$ cat config.mk
export PLATFORM = asap7
export DESIGN_NAME = sat_counter
export DESIGN_NICKNAME = d
export VERILOG_FILES = /design/src/rtl/count_seq_checker_sat_counter.sv
export SDC_FILE = /design/constraint.sdc
export NUM_CORES = 1
export LEC_CHECK = 0
export BUFFER_PORTS_ARGS = -buffer_cell BUFx2_ASAP7_75t_R
export CORE_AREA = 1.2 1.2 5.3 5.5
export CORNER = TC
export DETAILED_ROUTE_END_ITERATION = 16
export DIE_AREA = 0 0 6.5 6.7
export PLACE_DENSITY_LB_ADDON = 0.3
export SLEW_MARGIN = 20
export SYNTH_ARGS = -nofsm -noshare
export SYNTH_HDL_FRONTEND = slang
export SYNTH_SLANG_ARGS = --single-unit
$ cat constraint.sdc
# times in ps, capacitances in fF
create_clock -name clk -period 220 [get_ports clk]
set_input_delay 11 -clock clk [delete_from_list [all_inputs] [get_ports clk]]
set_output_delay 11 -clock clk [all_outputs]
set_load 2 [all_outputs]
$ cat src/rtl/count_seq_checker_sat_counter.sv
// Saturating up-counter with synchronous clear; clear beats increment.
module sat_counter #(
   parameter int W = 8
) (
   input  logic         clk,
   input  logic         reset,
   input  logic         inc,
   input  logic         clr,
   output logic [W-1:0] cnt
);
   always_ff @(posedge clk or negedge reset) begin
      if (!reset)                 cnt <= '0;
      else if (clr)               cnt <= '0;
      else if (inc && cnt != '1)  cnt <= cnt + 1'b1;
   end
endmodule

==> results of run 1 <==
-- how the worst min path moves through the flow --
stage,from,to,cells past startpoint
after floorplan,reset,cnt[0],0
after global placement,reset,cnt[6],1
after detailed placement,reset,cnt[6],1
after CTS,clr,cnt[7],3
after global routing,clr,cnt[7],3
final,clr,cnt[7],3
-- cells in the mapped netlist, drive strengths merged --
cell type | n | area [um2]
XNOR2 | 1 | 0.175
NOR3 | 1 | 0.292
OA211 | 3 | 0.350
AND3 | 1 | 0.0875
NAND2 | 1 | 0.0875
BUF | 1 | 0.0875
OR3 | 3 | 0.262
OR2 | 1 | 0.0875
AOI21 | 1 | 0.117
INV | 12 | 0.539
DFFASRHQN | 8 | 3.03
AO21 | 2 | 0.175
TIEHI | 1 | 0.0437
NOR2 | 2 | 0.175
AOI211 | 3 | 0.525
AND4 | 1 | 0.102
OR4 | 1 | 0.102
AND2 | 1 | 0.0875
OR5 | 1 | 0.117
OA21 | 1 | 0.102
OAI21 | 1 | 0.117
-- routing by layer --
metal / wire length [um] / vias up / GRT usage, %
M7: 0 / - / 0
M6: 0 / 0 / 0
M5: 8 / 0 / 2.57
M4: 8 / 11 / 1.75
M3: 59 / 28 / 7.93
M2: 52 / 273 / 8.22
M1: - / 211 / -
-- worst register-to-register path: cells and delay by family (launching register included) --
| family | cells | stage delay (ps) |
|---|---|---|
| AO/OA/AOI/OAI | 1 | 36 |
| buffers and inverters | 1 | 8 |
| flip-flops | 1 | 63 |
| AND/OR/NAND/NOR | 2 | 90 |
-- area by class of cell --
| type | count | area (um2) |
|---|---|---|
| tie cells | 8 | 0.350 |
| clock buffers | 3 | 0.219 |
| fillers | 94 | 6.63 |
| inverters | 12 | 0.539 |
| well taps | 30 | 0.875 |
| multi-input cells | 25 | 2.96 |
| flip-flops and latches | 8 | 3.03 |
| repair buffers | 23 | 1.79 |
-- cell usage in the layout, fill, tap and decap left out --
cell	n
AND3x1	1
AOI21x1	1
OA211x2	3
BUFx3	8
XNOR2x1	1
INVx2	1
NAND2x1	1
INVx1	11
NOR3x2	1
BUFx2	18
AOI211x1	3
AND4x1	1
TIEHIx1	8
AO21x1	2
OAI21x1	1
DFFASRHQNx1	8
NOR2x1	2
OR2x2	1
AND2x2	1
OR5x1	1
OA21x2	1
OR3x1	3
OR4x1	1
-- power by group through the flow --
stage / clock network (mW) / registers, mW / logic (mW)
floorplan: 0 / 0.0274 / 0.00616
global placement: 0 / 0.0282 / 0.00933
detailed placement: 0 / 0.0282 / 0.00934
CTS: 0.0292 / 0.0276 / 0.0105
global route: 0.0309 / 0.0277 / 0.0125
finish: 0.0289 / 0.0276 / 0.0116
-- cell families (layout without fill, tap and decap cells) --
| family | Yosys count | in the layout | share of synthesized area, % |
|---|---|---|---|
| and+or+nand+nor | 13 | 13 | 21.0 |
| other | 1 | 8 | 0.656 |
| buffers and inverters | 13 | 38 | 9.41 |
| DFF | 8 | 8 | 45.5 |
| xor gates and xnor gates | 1 | 1 | 2.63 |
| AOI/OAI and AO/OA | 11 | 11 | 20.8 |
-- what timing repair did --
| action | 4_1_cts | 5_1_grt |
|---|---|---|
| setup endpoints to repair | 0 | 2 |
| hold buffers | 4 | 0 |
| setup buffers | 0 | 2 |
| hold endpoints to repair | 11 | 0 |
==> flow_summary_export.csv, run 1 <==
group,metric,value,unit
power,p_leak,7.39,nW
die,ios,12,
synthesis,seq_area_frac_synth,45.5,%
setup_path,path_buf_inv,1,
power,switchingPower,0.0229,mW
power,powerDensity,6970,nW/um2
route,first_pass_iters,2,
die,die_w,6.50,um
cells_and_area,utilization,59.6,%
setup_path,r2r_cells,4,
sta,fin_skew,2.26,ps
clock_network,clock_sinks,8,
setup_path,crit_cells,4,
power,irDropWorstVdd,1.82,mV
cells_and_area,top_regs,"cnt (8)",
setup_path,r2r_slack,6,ps
grt,overflow,0,
setup_path,reg2reg_to,"cnt[1]",
grt,grt_pass1_wl,217,um
cells_and_area,largest-register,"cnt",
sta,worstMarginPinSlew,59.7,ps
route,via_count,523,
clock_network,insertion_delay,38,ps
clock_network,cts_made_buffers,3,
die,die-area,43.6,um2
sta,fin_crit,214,ps
clock_network,cts_tree,"built",
cells_and_area,diodes,0,
route,wirelength,129,um
die,core,16.4,um2
clock_network,clk_pin_slew_worst_paths,17,ps
grt,grt_pass1_vias,532,
synthesis,yosysUniqueCellTypes,22,
die,die_y,6.70,um
synthesis,syn_avg_cell_area,0.142,um2
power,clkPwrFrac,42.5,%
route,drt_iter0_markers,9,
setup_path,cp-end-kind,"register",
cells_and_area,stdcell_area,9.77,um2
route,drc,0,
cells_and_area,instances_no_fill,109,
power,p_seq_share,40.5,%
clock_network,root_buffer,"BUFx2",
place,place_ws,7.54,ps
hold_path,min-delay-path-class,"primary input to register",
power,internal_power,0.0452,mW
power,comb_power_share,17.1,%
setup_path,crit_path_end,"cnt[1]",
clock_network,ctsLongestPathBuffers,2,
clock_network,cts_resized,0,
setup_path,worstSetupStartpoint,"cnt[6]",
cells_and_area,largest_reg_flops,8,
sta,holdWs,3.13,ps
route,post_drt_wl_per_cell,1.18,um
setup_path,cp.arrival,235,ps
place,port_buffers,11,
synthesis,synthesis.area,6.66,um2
sta,max_slew_margin,81.3,%
power,sw_frac_of_total,33.6,%
grt,grt_max_degree,9,
place,dp_hpwl,103,um
place,gp_congestion,0.462,
setup_path,max_stage_delay,63,ps
status,status,"completed",
cells_and_area,area_growth,46.6,%
synthesis,syn_inst,47,
place,dp.cells,100,
synthesis,ys_seq_elements,8,
synthesis,yosysWarningCount,1,
sta,timing.final.hold_violations,0,
die,num_rows,15,
sta,setup_ws,5.56,ps
sta,drv_slew,0,
sta,fmax,4.66,GHz
cells_and_area,drive_gt1_share,43.0,%
clock_network,htree_levels,1,
setup_path,criticalPathCategory,"register to register",
setup_path,crit_fanout,3,
setup_path,cp-start-kind,"register",
die,start_util,40.6,%
place,dpl_cell_area,9.08,um2
sta,setup_viol,0,
route,vias_per_cell,4.80,
setup_path,cp_top_family,"simple AND/OR/NAND/NOR gates",
sta,fin_tns_setup,0,ps
setup_path,cp.required,241,ps
job,cap_violations,0,
grt,grt_usage,4.14,%
setup_path,cpMaxStageDelayCell,"DFFASRHQNx1",
route,ant_nets,0,
sta,timing.final.crit_share,97.5,%
cells_and_area,nNetsFinal,85,
power,p_total,0.0681,mW
setup_path,timing.rr.start,"cnt[6]",
setup_path,crit_chain,"OR5x1 > OA211x2 > OR3x1 > INVx2",
(Power assumes the default switching activity.)
==> inputs of run 2 (changes only) <==
CORE_AREA = 1 1 5.1 5.3   (was 1.2 1.2 5.3 5.5)
DIE_AREA = 0 0 6.1 6.3   (was 0 0 6.5 6.7)
==> run 2 against run 1 <==
Effect of this change: combinational power fell by 5%; clock skew fell by 0.55 ps; sequential share of layout area rose by 0.28 points; highest routed layer unchanged; first-iteration DRC count fell by 11%; non-clock buffer count fell by 1.
==> flow_summary_export.csv, run 2 (synthesis results as in run 1) <==
group,metric,value,unit
status,status,"completed",
place,dp_hpwl,106,um
sta,setup_viol,0,
sta,drv_slew,0,
sta,fin_crit,214,ps
grt,grt_usage,4.56,%
die,die_y,6.30,um
cells_and_area,diodes,0,
route,drc,0,
grt,overflow,0,
hold_path,min-delay-path-class,"primary input to register",
clock_network,htree_levels,1,
grt,grt_pass1_wl,209,um
clock_network,cts_made_buffers,3,
setup_path,crit_fanout,5,
place,dp.cells,100,
setup_path,cp.required,240,ps
clock_network,cts_tree,"built",
route,first_pass_iters,2,
cells_and_area,stdcell_area,9.68,um2
power,irDropWorstVdd,2.06,mV
cells_and_area,final_cell_mix,"18 x BUFx2, 11 x INVx1, 8 x DFFASRHQNx1, 8 x TIEHIx1, 7 x BUFx3",
setup_path,cp-start-kind,"register",
die,start_util,40.6,%
die,die-area,38.4,um2
power,p_leak,7.27,nW
cells_and_area,area_growth,45.3,%
setup_path,criticalPathCategory,"register to register",
cells_and_area,top_regs,"cnt (8)",
die,num_rows,15,
cells_and_area,nNetsFinal,84,
grt,grt_pass1_vias,507,
route,post_drt_wl_per_cell,1.19,um
route,drt_iter0_markers,8,
clock_network,clk_pin_slew_worst_paths,15,ps
sta,fin_skew,1.71,ps
place,gp_congestion,0.458,
clock_network,clock_sinks,8,
grt,grt_max_degree,9,
cells_and_area,instances_no_fill,108,
clock_network,root_buffer,"BUFx2",
die,ios,12,
place,port_buffers,11,
sta,setup_ws,6.05,ps
cells_and_area,largest-register,"cnt",
sta,worstMarginPinSlew,59.9,ps
clock_network,cts_resized,0,
clock_network,insertion_delay,37,ps
power,powerDensity,6900,nW/um2
cells_and_area,largest_reg_flops,8,
route,ant_nets,0,
cells_and_area,nFillCells,94,
place,place_ws,6.65,ps
route,wl_m3,63,um
setup_path,cp-end-kind,"register",
sta,max_slew_margin,81.3,%
route,wirelength,129,um
route,via_count,516,
route,m4_length,8,um
setup_path,cp.arrival,234,ps
setup_path,r2r_slack,6,ps
place,dpl_cell_area,9.08,um2
route,vias_per_cell,4.78,
cells_and_area,final_common_cell,"BUFx2",
die,die_w,6.10,um
sta,timing.final.crit_share,97.2,%
job,cap_violations,0,
sta,timing.final.hold_violations,0,
sta,fmax,4.67,GHz
clock_network,ctsLongestPathBuffers,2,
die,core,16.4,um2
cells_and_area,drive_gt1_share,42.3,%
route,wl_m2,50,um
## run 2: final cells by class
class                      instances  area (um2)  share of cell area (%)
clock buffer                       3       0.219                    2.26
inverter                          12       0.539                    5.57
multi-input combinational         25        2.96                    30.6
sequential                         8        3.03                    31.3
tap                               30       0.875                    9.04
tie                                8       0.350                    3.61
timing repair buffer              22        1.71                    17.6
## run 2: critical path, cell delays in order (launching register included)
cell and delay [ps]:
DFFASRHQNx1 79, NOR3x2 30, NAND2x1 31, OR2x2 29, OA211x2 26
## run 2: per-layer routing
layer  GRT usage, %  part of all wire (%)  vias up
M3             8.30                    49       24
M5             2.83                   4.7        0
M4             2.06                   6.2        9
M6                0                     0        0
M2             9.38                    39      276
M1                -                     -      207
M7                0                     0        -
## run 2: path summary, 6_finish.rpt
check | from | to | depth (start not counted)
min in group asynchronous | reset | cnt[1] | 4
worst min-delay path | clr | cnt[7] | 3
worst min register to register | cnt[7] | cnt[7] | 2
max in group asynchronous | reset | cnt[0] | 4
worst max-delay path | cnt[0] | cnt[3] | 4
worst max register to register | cnt[0] | cnt[3] | 4
## run 2: per-stage QoR
stage	TNS, ps	util [%]	total power [mW]	hold WS, ps
final	0	59.0	0.0668	4.55
after global placement	0	55.4	0.0375	11.5
after CTS	0	58.5	0.0669	4.37
after global routing	-0.0882	59.0	0.0695	5.08
after detailed placement	0	55.4	0.0376	11.5
after floorplan	0	-	0.0335	-10.2
## run 2: timing repair
action,4_1_cts,5_1_grt
endpoints found under the hold margin,11,0
hold buffers,4,0
setup endpoints to repair,0,1
setup buffers,0,1
## run 2: power by group
part	switching (mW)	internal, mW	leakage, nW
combinational	0.00609	0.00491	5.91
sequential	0.00170	0.0259	1.16
clock	0.0143	0.0139	0.205
total	0.0221	0.0447	7.27
==> inputs of run 3 (changes only) <==
HOLD_SLACK_MARGIN = 12.0   (was not set)
==> run 3 against run 2 <==
Effect of this change: die area unchanged; utilization up 0.44 points; final cell count up 0.93%; count of clock-buffer cells in the layout unchanged; sequential power about the same; setup slack better by 0.16 ps; largest cell class unchanged.
==> flow_summary_export.csv, run 3 (synthesis results as in run 1) <==
group,metric,value,unit
status,status,"completed",
cells_and_area,final_cell_mix,"19 x BUFx2, 11 x INVx1, 8 x DFFASRHQNx1, 8 x TIEHIx1, 7 x BUFx3",
cells_and_area,largest-register,"cnt",
grt,grt.m2_usage,9.59,%
setup_path,cp-end-kind,"register",
grt,m4_usage,2.06,%
die,die-area,38.4,um2
sta,drv_slew,0,
route,drt_iter0_markers,14,
cells_and_area,final-seq-area,3.03,um2
clock_network,clk_pin_slew_worst_paths,15,ps
setup_path,r2r_cells,4,
power,comb_power_share,16.8,%
clock_network,cts_made_buffers,3,
cells_and_area,diodes,0,
sta,fmax,4.68,GHz
sta,fin_skew,1.66,ps
hold_path,hold_start,"clr",
clock_network,clock_sinks,8,
route,vias_per_cell,4.80,
sta,worstMarginPinSlew,59.9,ps
die,core,16.4,um2
route,first_pass_iters,2,
setup_path,r2r_slack,6,ps
setup_path,timing.rr.start,"cnt[0]",
hold_path,holdPathStages,4,
setup_path,cp.arrival,234,ps
setup_path,crit_fanout,5,
sta,timing.final.hold_violations,0,
route,wirelength,129,um
clock_network,htree_levels,1,
power,p_leak,7.34,nW
place,port_buffers,11,
clock_network,cts_resized,0,
grt,grt_pass1_wl,213,um
sta,max_slew_margin,81.3,%
route,drc,0,
sta,setup_ws,6.21,ps
place,place_ws,6.65,ps
hold_path,hold_end,"cnt[1]",
grt,grt-busiest-layer,"M2",
setup_path,cp.required,240,ps
cells_and_area,top_regs,"cnt (8)",
clock_network,root_buffer,"BUFx2",
die,num_rows,15,
place,gp_congestion,0.458,
cells_and_area,drive_gt1_share,43.0,%
job,cap_violations,0,
power,irDropWorstVdd,2.03,mV
power,sw_frac_of_total,33.0,%
sta,fin_crit,214,ps
die,start_util,40.6,%
grt,overflow,0,
route,post_drt_wl_per_cell,1.18,um
cells_and_area,largest_reg_flops,8,
setup_path,cp-start-kind,"register",
cells_and_area,area_growth,46.4,%
grt,use_m3,8.38,%
clock_network,insertion_delay,37,ps
clock_network,cts_tree,"built",
place,dp_hpwl,106,um
die,ios,12,
die,die_w,6.10,um
clock_network,ctsLongestPathBuffers,2,
sta,holdWs,12.8,ps
setup_path,criticalPathCategory,"register to register",
power,clkPwrFrac,42.0,%
hold_path,min-delay-path-class,"primary input to register",
cells_and_area,final_common_cell,"BUFx2",
setup_path,worstSetupStartpoint,"cnt[0]",
grt,grt_max_degree,9,
route,via_count,523,
cells_and_area,multi_input_area,2.96,um2
power,powerDensity,6880,nW/um2
cells_and_area,nNetsFinal,85,
die,die_y,6.30,um
route,ant_nets,0,
power,p_seq_share,41.1,%
sta,setup_viol,0,
power,internal_power,0.0449,mW
power,switchingPower,0.0221,mW
grt,grt_usage,4.61,%
cells_and_area,nFillCells,93,
setup_path,reg2reg_to,"cnt[3]",
grt,grt_pass1_vias,514,
sta,timing.final.crit_share,97.2,%
-- run 3: cell types whose count changed in the layout (fill, tap and decap cells not counted), sizes merged --
cell  change
BUF       +1
-- run 3: what timing repair did --
item	in CTS	in global routing
hold endpoints to repair	13	0
hold buffers	5	0
setup buffers	0	1
setup endpoints to repair	0	1
-- run 3: stage by stage --
stage	TNS [ps]	std cells	total power [mW]	util, %	cell area (um2)
floorplan	0	54	0.0335	-	6.97
global placement	0	100	0.0375	55.4	9.08
detailed placement	0	100	0.0376	55.4	9.08
CTS	0	108	0.0672	58.9	9.67
global route	-0.0882	109	0.0698	59.5	9.75
finish	0	109	0.0671	59.5	9.75
-- run 3: cell type report --
class / count / area share (%)
tie: 8 / 3.59
timing repair buffer: 23 / 18.2
tap: 30 / 8.97
multi-input combinational: 25 / 30.3
sequential: 8 / 31.1
inverter: 12 / 5.53
clock buffer: 3 / 2.24
-- run 3: worst max-delay path by stage --
stage              to
2_1_floorplan  cnt[1]
3_3_place_gp   cnt[3]
3_5_place_dp   cnt[3]
4_1_cts        cnt[3]
5_1_grt        cnt[3]
6_report       cnt[3]
-- run 3: worst max-delay path: stages, from the launching register on --
cell and delay, ps:
DFFASRHQNx1 79, NOR3x2 30, NAND2x1 31, OR2x2 29, OA211x2 26
-- run 3: routing by layer --
metal	vias up	wire (um)
M7	-	0
M6	0	0
M5	0	6
M4	9	9
M3	28	62
M2	277	50
M1	209	-
-- run 3: power groups by stage --
stage          Sequential [mW]  Combinational (mW)  Clock, mW
4_1_cts                 0.0276              0.0108     0.0288
3_5_place_dp            0.0282             0.00932          0
5_1_grt                 0.0276              0.0121     0.0301
6_report                0.0276              0.0113     0.0282
3_3_place_gp            0.0282             0.00930          0
2_1_floorplan           0.0274             0.00616          0
